File: config.mk
export PLATFORM = ihp-sg13g2
export DESIGN_NAME = apb4_pwm_mc
export DESIGN_NICKNAME = d
export VERILOG_FILES = /design/src/rtl/apb4_pwm_mc.sv
export SDC_FILE = /design/constraint.sdc
export NUM_CORES = 1
export LEC_CHECK = 0
export BUFFER_PORTS_ARGS = -buffer_cell sg13g2_buf_4
export CAP_MARGIN = 20
export CORE_MARGIN = 20
export CORE_UTILIZATION = 27
export CTS_BUF_LIST = sg13g2_buf_8 sg13g2_buf_16
export DETAILED_ROUTE_END_ITERATION = 10
export GPL_TIMING_DRIVEN = 0
export SLEW_MARGIN = 5
export SYNTH_ARGS = -nofsm -noshare
export SYNTH_HDL_FRONTEND = slang
export SYNTH_SLANG_ARGS = --single-unit
export TNS_END_PERCENT = 1
File: constraint.sdc
create_clock -name clk_i -period 5.1 [get_ports clk_i]
set_input_delay 0.51 -clock clk_i [delete_from_list [all_inputs] [get_ports clk_i]]
set_output_delay 0.51 -clock clk_i [all_outputs]
set_load 0.01 [all_outputs]
File: src/rtl/apb4_pwm_mc.sv
// apb4_pwm_mc: APB4 multi-channel PWM timer with a shared prescaler and counter
// (edge- or center-aligned), per-channel compare/polarity, and a period interrupt.
// Optional build macro PWM_SHADOW_EN double-buffers CMP and CRx so that new values
// take effect on a period boundary instead of mid-period.

// Per-channel compare register and registered PWM output.
module apb4_pwm_mc_ch #(
  parameter int CNT_WIDTH = 16
) (
  input  logic                 clk_i,
  input  logic                 rst_i,
  input  logic                 wr,
  input  logic [CNT_WIDTH-1:0] wdata,
  input  logic                 load,
  input  logic [CNT_WIDTH-1:0] cnt,
  input  logic                 run,
  input  logic                 pol,
  output logic [CNT_WIDTH-1:0] rd,
  output logic                 pwm
);
  logic [CNT_WIDTH-1:0] cr;

`ifdef PWM_SHADOW_EN
  logic [CNT_WIDTH-1:0] cr_sh;
  // Shadow takes bus writes; active copy follows it on load (a same-cycle write is forwarded)
  always_ff @(posedge clk_i) begin
    if (rst_i) begin
      cr_sh <= '0;
      cr    <= '0;
    end else begin
      if (wr) cr_sh <= wdata;
      if (load) cr <= wr ? wdata : cr_sh;
    end
  end
  assign rd = cr_sh;
`else
  logic unused_load;
  assign unused_load = load;
  // Compare value updates directly from the bus
  always_ff @(posedge clk_i) begin
    if (rst_i)   cr <= '0;
    else if (wr) cr <= wdata;
  end
  assign rd = cr;
`endif

  // Idle level is the polarity bit; when running, raw level is inverted by polarity
  always_ff @(posedge clk_i) begin
    if (rst_i) pwm <= 1'b0;
    else       pwm <= run ? ((cnt >= cr) ^ pol) : pol;
  end
endmodule

module apb4_pwm_mc #(
  parameter int CH_NUM     = 4,
  parameter int CNT_WIDTH  = 16,
  parameter int PSCR_WIDTH = 16
) (
  input  logic              clk_i,
  input  logic              rst_i,
  input  logic              psel,
  input  logic              penable,
  input  logic              pwrite,
  input  logic [31:0]       paddr,
  input  logic [31:0]       pwdata,
  output logic [31:0]       prdata,
  output logic              pready,
  output logic              pslverr,
  output logic [CH_NUM-1:0] pwm_o,
  output logic              irq_o
);
  typedef logic [CNT_WIDTH-1:0] cnt_t;

  logic [5:0]            addr;
  logic                  wr_en, rd_en, clr;
  logic                  wr_ctrl, wr_pscr, wr_cmp, wr_stat, wr_chcfg;
  logic [CH_NUM-1:0]     wr_cr;
  logic                  ovie, en, mode, ovif, dir;
  logic                  tick, psc_last, period, load, cmp_zero;
  logic [PSCR_WIDTH-1:0] pscr, psc;
  cnt_t                  cnt, cmp, cmp_rd;
  logic [CH_NUM-1:0]     chen, pol;
  logic [CH_NUM-1:0][CNT_WIDTH-1:0] cr_rd;
  logic [31:0]           chcfg_rd;
  logic                  unused_bits;

  assign addr     = paddr[7:2];
  assign wr_en    = psel & penable & pwrite;
  assign rd_en    = psel & penable & ~pwrite;
  assign wr_ctrl  = wr_en && (addr == 6'd0);
  assign wr_pscr  = wr_en && (addr == 6'd1);
  assign wr_cmp   = wr_en && (addr == 6'd3);
  assign wr_stat  = wr_en && (addr == 6'd4);
  assign wr_chcfg = wr_en && (addr == 6'd5);
  assign clr      = wr_ctrl & pwdata[2];
  assign pready   = 1'b1;
  assign pslverr  = 1'b0;
  assign unused_bits = ^{paddr[31:8], paddr[1:0], pwdata};

  // Control, prescaler and channel configuration registers
  always_ff @(posedge clk_i) begin
    if (rst_i) begin
      ovie <= 1'b0;
      en   <= 1'b0;
      mode <= 1'b0;
      pscr <= '0;
      chen <= '0;
      pol  <= '0;
    end else begin
      if (wr_ctrl) begin
        ovie <= pwdata[0];
        en   <= pwdata[1];
        mode <= pwdata[3];
      end
      if (wr_pscr) pscr <= PSCR_WIDTH'(pwdata);
      if (wr_chcfg) begin
        chen <= pwdata[CH_NUM-1:0];
        pol  <= pwdata[8 +: CH_NUM];
      end
    end
  end

  // Active values reload at period end, whenever stopped, and on CLR
  assign load = period | ~en | clr;

`ifdef PWM_SHADOW_EN
  cnt_t cmp_sh;
  // Period register: shadow written by bus, active copy loaded on boundaries
  always_ff @(posedge clk_i) begin
    if (rst_i) begin
      cmp_sh <= '0;
      cmp    <= '0;
    end else begin
      if (wr_cmp) cmp_sh <= cnt_t'(pwdata);
      if (load) cmp <= wr_cmp ? cnt_t'(pwdata) : cmp_sh;
    end
  end
  assign cmp_rd = cmp_sh;
`else
  // Period register updates directly from the bus
  always_ff @(posedge clk_i) begin
    if (rst_i)       cmp <= '0;
    else if (wr_cmp) cmp <= cnt_t'(pwdata);
  end
  assign cmp_rd = cmp;
`endif

  assign cmp_zero = (cmp == '0);
  // PSCR of 0 or 1 both mean a tick every cycle
  assign psc_last = (pscr <= PSCR_WIDTH'(1)) || (psc >= pscr - PSCR_WIDTH'(1));
  assign tick     = en & psc_last;
  assign period   = tick & ~clr & ~cmp_zero &
                    (mode ? (dir && (cnt == cnt_t'(1))) : (cnt == cmp - cnt_t'(1)));

  // Prescaler restarts on PSCR write, CLR, or while disabled
  always_ff @(posedge clk_i) begin
    if (rst_i || clr || wr_pscr || !en) psc <= '0;
    else if (psc_last)                  psc <= '0;
    else                                psc <= psc + PSCR_WIDTH'(1);
  end

  // Main counter: edge mode wraps at CMP-1; center mode ramps 0..CMP..0.
  // The >= compares let a CMP shrunk below CNT wrap/turn around cleanly.
  always_ff @(posedge clk_i) begin
    if (rst_i || clr) begin
      cnt <= '0;
      dir <= 1'b0;
    end else if (tick) begin
      if (cmp_zero) begin
        cnt <= '0;
        dir <= 1'b0;
      end else if (!mode) begin
        cnt <= (cnt >= cmp - cnt_t'(1)) ? '0 : cnt + cnt_t'(1);
        dir <= 1'b0;
      end else if (!dir) begin
        cnt <= cnt + cnt_t'(1);
        if (cnt >= cmp - cnt_t'(1)) dir <= 1'b1;
      end else if (cnt <= cnt_t'(1)) begin
        cnt <= '0;
        dir <= 1'b0;
      end else begin
        cnt <= cnt - cnt_t'(1);
      end
    end
  end

  // Overflow flag: W1C, a simultaneous period event wins; irq is registered
  always_ff @(posedge clk_i) begin
    if (rst_i) begin
      ovif  <= 1'b0;
      irq_o <= 1'b0;
    end else begin
      if (period)                      ovif <= 1'b1;
      else if (wr_stat && pwdata[0])   ovif <= 1'b0;
      irq_o <= ovif & ovie;
    end
  end

  for (genvar x = 0; x < CH_NUM; x++) begin : g_ch
    assign wr_cr[x] = wr_en && (addr == 6'(8 + x));
    apb4_pwm_mc_ch #(.CNT_WIDTH(CNT_WIDTH)) u_ch (
      .clk_i (clk_i),
      .rst_i (rst_i),
      .wr    (wr_cr[x]),
      .wdata (cnt_t'(pwdata)),
      .load  (load),
      .cnt   (cnt),
      .run   (en & chen[x] & ~cmp_zero),
      .pol   (pol[x]),
      .rd    (cr_rd[x]),
      .pwm   (pwm_o[x])
    );
  end

  // CHCFG readback image
  always_comb begin
    chcfg_rd = '0;
    chcfg_rd[CH_NUM-1:0] = chen;
    chcfg_rd[8 +: CH_NUM] = pol;
  end

  // Combinational read mux, zero outside a read access phase
  always_comb begin
    prdata = '0;
    if (rd_en) begin
      case (addr)
        6'd0: prdata = {28'd0, mode, 1'b0, en, ovie};
        6'd1: prdata = 32'(pscr);
        6'd2: prdata = 32'(cnt);
        6'd3: prdata = 32'(cmp_rd);
        6'd4: prdata = {31'd0, ovif};
        6'd5: prdata = chcfg_rd;
        default: begin
          for (int x = 0; x < CH_NUM; x++)
            if (addr == 6'(8 + x)) prdata = 32'(cr_rd[x]);
        end
      endcase
    end
  end
endmodule
# Yosys cells after proc, flatten, opt, wreduce, memory -nomap -nowiden
# Index checks and enable logic that the tools add are counted.
[word_totals]
in_bits = 69
regBits = 146
mem_count = 0
latch_bits = 0
output_inout_bits = 39
ram_bits = 0
mem_bits_ro = 0
[classes]
n_div = 0
n_bitwise = 24
n_mul = 0
n_eq_ne = 11
shift = 0
magnitude_cmp = 8
n_mux = 23
addsub = 5
reduce_logical = 20
[ops]
columns = ["op", "count"]
rows = [
  ["case mux 32 bit (6 select lines)", 1],
  ["2-to-1 mux 32 bit", 4],
  ["greater-or-equal comparator 16 bit", 6],
  ["2-to-1 mux 16 bit", 6],
  ["subtractor 16 x 1 -> 16 bit, second input constant", 3],
  ["adder 16 x 1 -> 16 bit, second input constant", 2],
  ["less-or-equal comparator 16 x 1 -> 1 bit, second input constant", 2],
  ["== test 6 x 4 -> 1 bit, second input constant", 4],
  ["AND 1 bit", 17],
  ["== test 16 x 1 -> 1 bit, second input constant", 1],
  ["== test 16 bit", 1],
  ["zero test 16 bit", 1],
  ["== test 6 x 2 -> 1 bit, second input constant", 2],
  ["== test 6 x 3 -> 1 bit, second input constant", 2],
  ["2-to-1 mux 1 bit", 12],
  ["logical AND 1 bit", 11],
  ["== test 6 x 1 -> 1 bit, second input constant", 1],
  ["zero test 6 bit", 1],
  ["logical OR 1 bit", 4],
  ["bitwise XOR 1 bit", 4],
  ["inverter 1 bit", 3],
  ["nonzero test 2 bit", 1],
  ["OR reduction 2 bit", 1],
  ["zero test 1 bit", 1],
]

# Longest topological paths before layout
# Gate-level depths: netlist (run 1).
[depth]
ltp_word = 9
ltp_mapped = 14
depth_no_buf = 10

# By module
# Synthesis (run 1) repeated with hierarchy kept, for this count alone.
[unflattened]
hier_cells = 1635
area_unflattened_um2 = 21064.3
[modules_own_cells]
columns = ["module", "area_per_inst_um2", "seq_area_each_um2", "cells_each", "instances"]
rows = [
  ["apb4_pwm_mc", 13603.8, 3821.1, 1102, 1],
  ["apb4_pwm_mc_ch (g_ch[0].u_ch ...)", 1865.1, 832.8, 133, 3],
  ["apb4_pwm_mc_ch (g_ch[3].u_ch)", 1865.1, 832.8, 134, 1],
]

# Least setup slack after synthesis (run 1)
# Ideal clock, no wire load.
[synth_timing]
path_kind = "input -> output"
startpoint = "in paddr[2]"
endpoint = "out prdata[14]"
stages = 6
arrival_ns = 1.586
path_buffers = 3
required_ns = 4.590
path_slack_ns = 3.004
path_cell_list = "buf_1 > buf_1 > buf_1 > mux4_1 > a22oi_1 > nor2_1"
[synth_between]
elab_chain_cells = 7
word_cells_on_any_way = 16
cone_classes = "9 x eq/ne; 6 x mux; 1 x reduce/logical"
[synth_lines]
columns = ["item", "line", "source"]
rows = [
  ["start: declaration", "64", "input logic [31:0] paddr,"],
  ["== test 6 x 4 -> 1 bit", "235", "if (addr == 6'(8 + x)) prdata = 32'(cr_rd[x]);"],
  ["2-to-1 mux 16 bit", "235", ""],
  ["2-to-1 mux 32 bit (3 in series)", "235", ""],
  ["case mux 32 bit (6 select lines) (*)", "226", "case (addr)"],
  ["2-to-1 mux 32 bit (*)", "225", "if (rd_en) begin"],
  ["end: declaration", "66", "output logic [31:0] prdata,"],
]
# Mark *: on every way between the ends. The rest lies on a longest branch, timed or not.

# Worst setup path after layout (run 1)
[layout_timing]
startpoint = "in paddr[2]"
endpoint = "out prdata[11]"
# The elaborated chain is that of the path after synthesis.

==> impl_table.tex, run 1 <==
\begin{tabular}{lr}
\hline
Metric & Value \\
\hline
\multicolumn{2}{l}{\textbf{Pwr}} \\
Static leakage power & 3230 nW \\
Fraction of power consumed by sequential logic & 0.434 \\
Clock share of power & 0.536 \\
Switching fraction of total power & 0.166 \\
Peak VDD IR & 4.95 mV \\
Cell area power density & 140 mW/mm² \\
Net load switching power & 0.596 mW \\
Logic gate share of total power & 0.030 \\
Internal power & 2.98 mW \\
\multicolumn{2}{l}{\textbf{STA}} \\
Fin. Hold Viols & 0 \\
Top achievable clock speed & 0.332 GHz \\
Number of max-fanout violations in the final report & 1 \\
Worst slew margin relative to its limit & 0.734 \\
Transition time at the pin with the least slew margin & 668 ps \\
Final setup viols & 0 \\
Final number of max-transition violations & 0 \\
Setup skew after layout & 8.95 ps \\
Period Utilization, post-route & 0.591 \\
Setup repair after global routing missed its margin & false \\
Aggregate negative setup slack & 0 ps \\
Final worst path period need & 3020 ps \\
\multicolumn{2}{l}{\textbf{Clock tree}} \\
Total clock buffers created by CTS & 49 \\
Worst-skew pair later-pin latency & 300 ps \\
Buffer count from post-CTS setup fixing & 0 \\
Clock slew at the register clock pins of the worst setup and hold paths & 20 ps \\
CTS Root Cell & buf\_16 \\
Sink count of the clock tree & 146 \\
TritonCTS clock tree & done \\
H-Tree Level Count & 5 \\
Resize count post-CTS & 0 \\
Total of hold buffers inserted after clock tree synthesis & 0 \\
Number of buffers on the longest clock path & 3 \\
\multicolumn{2}{l}{\textbf{Drt}} \\
Number of vias per cell & 6.65 \\
TritonRoute pass-1 iters & 7 \\
Total number of vias & 13.3k \\
Routed wire per std cell & 32.8 µm \\
Number of DRC violations after detailed-routing iteration 0 & 1025 \\
Detailed-route wire length & 65600 µm \\
Residual antenna-violating net count after detailed routing & 0 \\
Count of unresolved DRC violations after routing & 0 \\
\multicolumn{2}{l}{\textbf{Global route}} \\
Maximum number of pins on one net before global-route repair & 17 \\
Gr ovfl total & 0 \\
Vias in the first global route & 12.3k \\
Global Route Usage Sum & 0.0825 \\
Antenna violations before repair & 0 \\
Global-route wire length before repair & 95300 µm \\
\multicolumn{2}{l}{\textbf{Setup path}} \\
Class of the most critical setup path & in2out \\
Max stage delay cell, worst path & buf\_1 \\
Critical path startpoint category & primary input \\
Critical-path cell list & buf\_1, buf\_1, buf\_1, buf\_1, buf\_1, buf\_1, nand3\_1, o21ai\_1, a221oi\_1, a21oi\_1, buf\_4 \\
Category of the worst setup path capture point & output port \\
Start point of the critical path & paddr[2] \\
Biggest cell delay along the critical path & 300 ps \\
Reg-to-reg startpoint & pscr[1] \\
Required time reported for the critical path endpoint & 4590 ps \\
Endpoint arrival time on the critical path & 2510 ps \\
Critical path fanouts, max & 8 \\
Most prevalent standard cell on the critical path & buf\_1 \\
\multicolumn{2}{l}{\textbf{Finish}} \\
Share of layout cells above drive strength 1 & 0.0605 \\
Net count, final & 2058 \\
Layout-stage area growth over the synthesis result & 22.3\% \\
Finished Cell Area & 0.0256 mm² \\
Core Util, Final & 0.339 \\
Antenna Cells & 0 \\
\multicolumn{2}{l}{\textbf{Logic synthesis}} \\
Post-synth top flop & dfrbpq\_1 \\
Synthesis Warnings & 1 \\
Synthesized cell area & 0.0209 mm² \\
Register bit total from synthesis & 146 \\
Average size of a mapped cell & 12.8 µm² \\
Portion of the post-synthesis area used by sequential elements & 0.342 \\
Count of unique library cells instantiated by Yosys & 37 \\
Post-synthesis cell count & 1640 \\
\multicolumn{2}{l}{\textbf{Floorplanning}} \\
Die X-Extent & 318 µm \\
Total number of tap cells & 0 \\
Initial cell density of the core & 0.277 \\
Number of placed I/O pins & 108 \\
Vertical die dimension & 318 µm \\
Floorplan row count & 72 \\
Standard cell core area & 0.0756 mm² \\
DIE AREA & 0.101 mm² \\
\multicolumn{2}{l}{\textbf{Placement}} \\
Final estimated routing congestion in global placement & 0.531 \\
Post-placement cell area & 0.0233 mm² \\
Sum of net half-perimeters after detailed placement & 53000 µm \\
Buffers added on ports & 28 \\
\multicolumn{2}{l}{\textbf{Min path}} \\
Worst Hold Launch & g\_ch[1].u\_ch.rd[6] \\
Worst min-delay path class & reg2reg \\
\multicolumn{2}{l}{\textbf{Run}} \\
Max Cap Violations & 0 \\
\multicolumn{2}{l}{\textbf{Run status}} \\
Violated checks & max-fanout violations \\
Run status & finished, violations left \\
\hline
\end{tabular}
-- worst max-delay path: cells and delay by family --
family          cells  cell delay, ps
compound gates      3             380
buf+inv             7            1480
simple gates        1             130
-- layout make-up --
type                            instances  area (µm²)
Buffer                                201        1630
Clock buffer                           49        2220
Clock inverter                         14        76.2
Fill cell                            5071       50000
Inverter                               79         430
Multi-Input combinational cell       1212       11700
Sequential cell                       146        7150
Tie cell                              164        1190
Timing Repair Buffer                  136        1190
-- logic make-up after synthesis --
kind of cell	after synthesis	synth area share
AOI/OAI and AO/OA	430	0.206
xor gates and xnor gates	38	0.0263
buffers and inverters	280	0.0986
DFF	146	0.342
muxes	30	0.0346
other	2	0.000693
and+or+nand+nor	714	0.292
-- layout by cell type (no fill, tap or decap) --
master	instances
a21o_1	24
a21oi_1	175
a21oi_2	9
a221oi_1	30
a22oi_1	67
and2_1	13
and3_1	15
and4_1	5
buf_1	279
buf_16	50
buf_2	20
buf_4	33
buf_8	4
dfrbpq_1	146
inv_1	93
mux2_1	21
mux4_1	9
nand2_1	290
nand2_2	1
nand2b_1	56
nand3_1	53
nand3b_1	7
nand4_1	29
nor2_1	97
nor2b_1	39
nor3_1	50
nor3_2	1
nor4_1	32
nor4_2	3
o21ai_1	125
or2_1	9
or3_1	3
or4_1	11
tiehi	147
tielo	17
xnor2_1	27
xor2_1	11
-- registers in the layout, summed over array words and instances (netlist names) --
signal,flops
ovif,1
dir,1
cmp,16
g_ch.u_ch.rd,64
mode,1
psc,16
g_ch.u_ch.pwm,4
irq_o,1
pol,4
cnt,16
en,1
chen,4
ovie,1
pscr,16
-- through the flow --
stage / setup slack (ps) / hold slack (ps) / cells / power (mW)
4_1_cts: 2160 / 304 / 2001 / 3.58
6_report: 2080 / 303 / 2001 / 3.58
3_3_place_gp: 2330 / 290 / 1830 / 1.66
2_1_floorplan: 3000 / 265 / 1802 / 1.63
5_1_grt: 1910 / 333 / 2001 / 3.65
3_5_place_dp: 2160 / 299 / 1938 / 1.67
-- synthesized netlist by cell type, types with 32 or more instances --
cell type	n	area [µm²]
a21oi_1	175	1590
a22oi_1	67	727
buf_1	171	1240
dfrbpq_1	146	7150
inv_1	79	430
nand2_1	290	2100
nand2b_1	56	508
nand3_1	53	481
nor2_1	97	704
nor2b_1	39	354
nor3_1	50	454
nor4_1	32	348
o21ai_1	125	1130
-- layer usage --
| metal | GRT usage | wire [µm] | vias to the layer above |
|---|---|---|---|
| Metal5 | 0 | 190 | - |
| Metal4 | 0.0134 | 7490 | 22 |
| Metal3 | 0.128 | 28400 | 905 |
| Metal1 | - | - | 6301 |
| Metal2 | 0.197 | 29500 | 6082 |
-- power groups by stage --
stage	clock, mW	combinational, mW	sequential, mW
after CTS	1.92	0.103	1.56
after global placement	0	0.0953	1.57
final	1.92	0.109	1.56
after global routing	1.98	0.118	1.55
after detailed placement	0	0.103	1.57
after floorplan	0	0.0644	1.57
-- worst paths after layout --
| check | end | slack [ps] | cells after the start |
|---|---|---|---|
| setup / recovery | prdata[11] | 2080 | 11 |
| hold / removal | g_ch[1].u_ch.rd[6] | 300 | 2 |
| setup reg to reg | cnt[10] | 2140 | 16 |
| hold reg to reg | g_ch[1].u_ch.rd[6] | 300 | 2 |
No activity file was read; power rests on OpenSTA's default activity.
==> run 2, diff against run 1 <==
- clock period: 5.1 -> 2.5 ns (I/O delays scaled with it)
==> run 2 against run 1 <==
  * Die area unchanged
  * Worst hold slack lost 110 ps
  * Final cell count increased by 0.65%
  * The flow still finishes with violations (max-fanout violations)
  * Clock power up 100%
  * Clock-buffer cell count unchanged
  * Total power rose by 100%
  * First-iteration DRC count fell by 5.1%
  * Clock skew about the same
  * Critical path type is now reg2reg
  * Sequential power up 100%
  * Highest routed layer unchanged
==> impl_table.tex, run 2 (synthesis results as in run 1) <==
\begin{tabular}{lr}
\hline
Metric & Value \\
\hline
\multicolumn{2}{l}{\textbf{Floorplanning}} \\
Die X-Extent & 318 µm \\
Floorplan row count & 72 \\
DIE AREA & 0.101 mm² \\
Vertical die dimension & 318 µm \\
Total number of tap cells & 0 \\
Standard cell core area & 0.0756 mm² \\
Number of placed I/O pins & 108 \\
Initial cell density of the core & 0.277 \\
\multicolumn{2}{l}{\textbf{Drt}} \\
Metal3 wire len & 28600 µm \\
Number of DRC violations after detailed-routing iteration 0 & 973 \\
Total number of vias & 13.4k \\
Residual antenna-violating net count after detailed routing & 0 \\
Routed length on Metal2 & 29800 µm \\
Detailed-route wire length & 66300 µm \\
Number of vias per cell & 6.63 \\
TritonRoute pass-1 iters & 7 \\
Routed wire per std cell & 32.9 µm \\
Count of unresolved DRC violations after routing & 0 \\
Detail Route Metal4 WL & 7610 µm \\
\multicolumn{2}{l}{\textbf{STA}} \\
Top achievable clock speed & 0.410 GHz \\
Worst slew margin relative to its limit & 0.734 \\
Worst hold slack & 195 ps \\
Final worst path period need & 2440 ps \\
Number of max-fanout violations in the final report & 1 \\
Final setup viols & 0 \\
Transition time at the pin with the least slew margin & 668 ps \\
Final number of max-transition violations & 0 \\
Setup skew after layout & 8.87 ps \\
Period Utilization, post-route & 0.977 \\
Setup repair after global routing missed its margin & true \\
Fin. Hold Viols & 0 \\
\multicolumn{2}{l}{\textbf{Finish}} \\
Layout-stage area growth over the synthesis result & 23.8\% \\
Commonest non-fill, non-tap cell in the layout & nand2\_1 \\
Share of layout cells above drive strength 1 & 0.0804 \\
Max reg flops & 64 \\
Commonest cells after routing, fill and taps aside & nand2\_1, buf\_1, a21oi\_1 \\
Antenna Cells & 0 \\
Core Util, Final & 0.343 \\
Cell Count, Final, Fillers Out & 2014 \\
Net count, final & 2071 \\
\multicolumn{2}{l}{\textbf{Run}} \\
Max Cap Violations & 0 \\
\multicolumn{2}{l}{\textbf{Clock tree}} \\
H-Tree Level Count & 5 \\
Clock slew at the register clock pins of the worst setup and hold paths & 20 ps \\
Sink count of the clock tree & 146 \\
Total clock buffers created by CTS & 49 \\
Total of hold buffers inserted after clock tree synthesis & 0 \\
Worst-skew pair later-pin latency & 290 ps \\
Number of buffers on the longest clock path & 3 \\
TritonCTS clock tree & done \\
CTS Root Cell & buf\_16 \\
\multicolumn{2}{l}{\textbf{Setup path}} \\
Biggest cell delay along the critical path & 220 ps \\
Critical-path cell list & buf\_1, buf\_2, buf\_1, buf\_2, inv\_1, buf\_1, a221oi\_1, nor2b\_1, a221oi\_1, buf\_2, nor3\_1, nor3\_2, o21ai\_1, nand4\_1, nand4\_1 \\
Critical path startpoint category & flip-flop \\
Category of the worst setup path capture point & flip-flop \\
Required time reported for the critical path endpoint & 2600 ps \\
Class of the most critical setup path & reg2reg \\
Max stage delay cell, worst path & a221oi\_1 \\
Endpoint arrival time on the critical path & 2540 ps \\
Critical path fanouts, max & 8 \\
\multicolumn{2}{l}{\textbf{Global route}} \\
Vias in the first global route & 12.3k \\
Global-route wire length before repair & 95700 µm \\
Global Route Usage Sum & 0.0828 \\
Maximum number of pins on one net before global-route repair & 17 \\
Antenna violations before repair & 0 \\
Gr ovfl total & 0 \\
\multicolumn{2}{l}{\textbf{Placement}} \\
Final estimated routing congestion in global placement & 0.531 \\
Buffers added on ports & 28 \\
Post-placement cell count & 1938 \\
Sum of net half-perimeters after detailed placement & 53000 µm \\
\multicolumn{2}{l}{\textbf{Run status}} \\
Run status & finished, violations left \\
Violated checks & max-fanout violations \\
\multicolumn{2}{l}{\textbf{Pwr}} \\
Peak VDD IR & 10.9 mV \\
Static leakage power & 3220 nW \\
Overall power of the completed layout & 7.31 mW \\
Cell area power density & 282 mW/mm² \\
\multicolumn{2}{l}{\textbf{Min path}} \\
Worst min-delay path class & in2reg \\
\hline
\end{tabular}
==> run 2: cell count changes in the layout (fill, tap and decap cells not counted), moves of 2 or more <==
cell,before,now
nand2_1,290,288
nor3_2,1,4
nand2_2,1,3
buf_4,33,39
nor3_1,50,47
nor2_1,97,95
nor2_2,0,2
nor4_1,32,23
buf_2,20,37
buf_1,279,268
nor4_2,3,12
==> run 2: worst max-delay path: cells and delay by family (launching register included) <==
family | cells | cell delay [ps]
flip-flops | 1 | 160
AO/OA/AOI/OAI | 3 | 510
AND/OR/NAND/NOR | 5 | 550
buffers and inverters | 7 | 1000
==> run 2: worst paths after layout <==
kind	start	to	slack, ps	cells after the start
setup reg to reg	cnt[2]	g_ch[0].u_ch.pwm	60	15
hold reg to reg	g_ch[1].u_ch.rd[6]	g_ch[1].u_ch.rd[6]	300	2
setup / recovery	cnt[2]	g_ch[0].u_ch.pwm	60	15
hold / removal	pwdata[0]	chen[0]	200	3
==> run 2: where the power goes <==
group          switching (mW)  internal, mW
clock network            1.05          2.85
logic                   0.159        0.0647
registers             0.00130          3.17
==> run 2: per-layer routing <==
| metal | GRT usage | part of all wire |
|---|---|---|
| Metal2 | 0.197 | 0.45 |
| Metal3 | 0.128 | 0.43 |
| Metal4 | 0.0141 | 0.11 |
| Metal5 | 0 | 0.0034 |
==> run 2: layout make-up <==
cell class,instances,area [µm²]
Clock buffer,49,2220
Fill cell,5050,49700
Timing Repair Buffer,150,1380
Buffer,200,1630
Multi-Input combinational cell,1212,11800
Inverter,79,430
Clock inverter,14,76.2
Tie cell,164,1190
Sequential cell,146,7150
==> run 2: stage by stage <==
| stage | TNS [ps] | worst slack (ps) | instance area (µm²) |
|---|---|---|---|
| after global routing | -153 | -54.2 | 25900 |
| final | 0 | 58.2 | 25900 |
| after floorplan | 0 | 473 | 22100 |
| after global placement | 0 | 43.6 | 22500 |
| after detailed placement | -4960 | -419 | 23300 |
| after CTS | 0 | 7.15 | 25700 |
==> run 2: timing repair <==
| item | in CTS | in global routing |
|---|---|---|
| setup buffers | 3 | 11 |
| resized for setup | 19 | 21 |
| pin swaps | 6 | 11 |
| endpoints found under the setup margin | 24 | 29 |
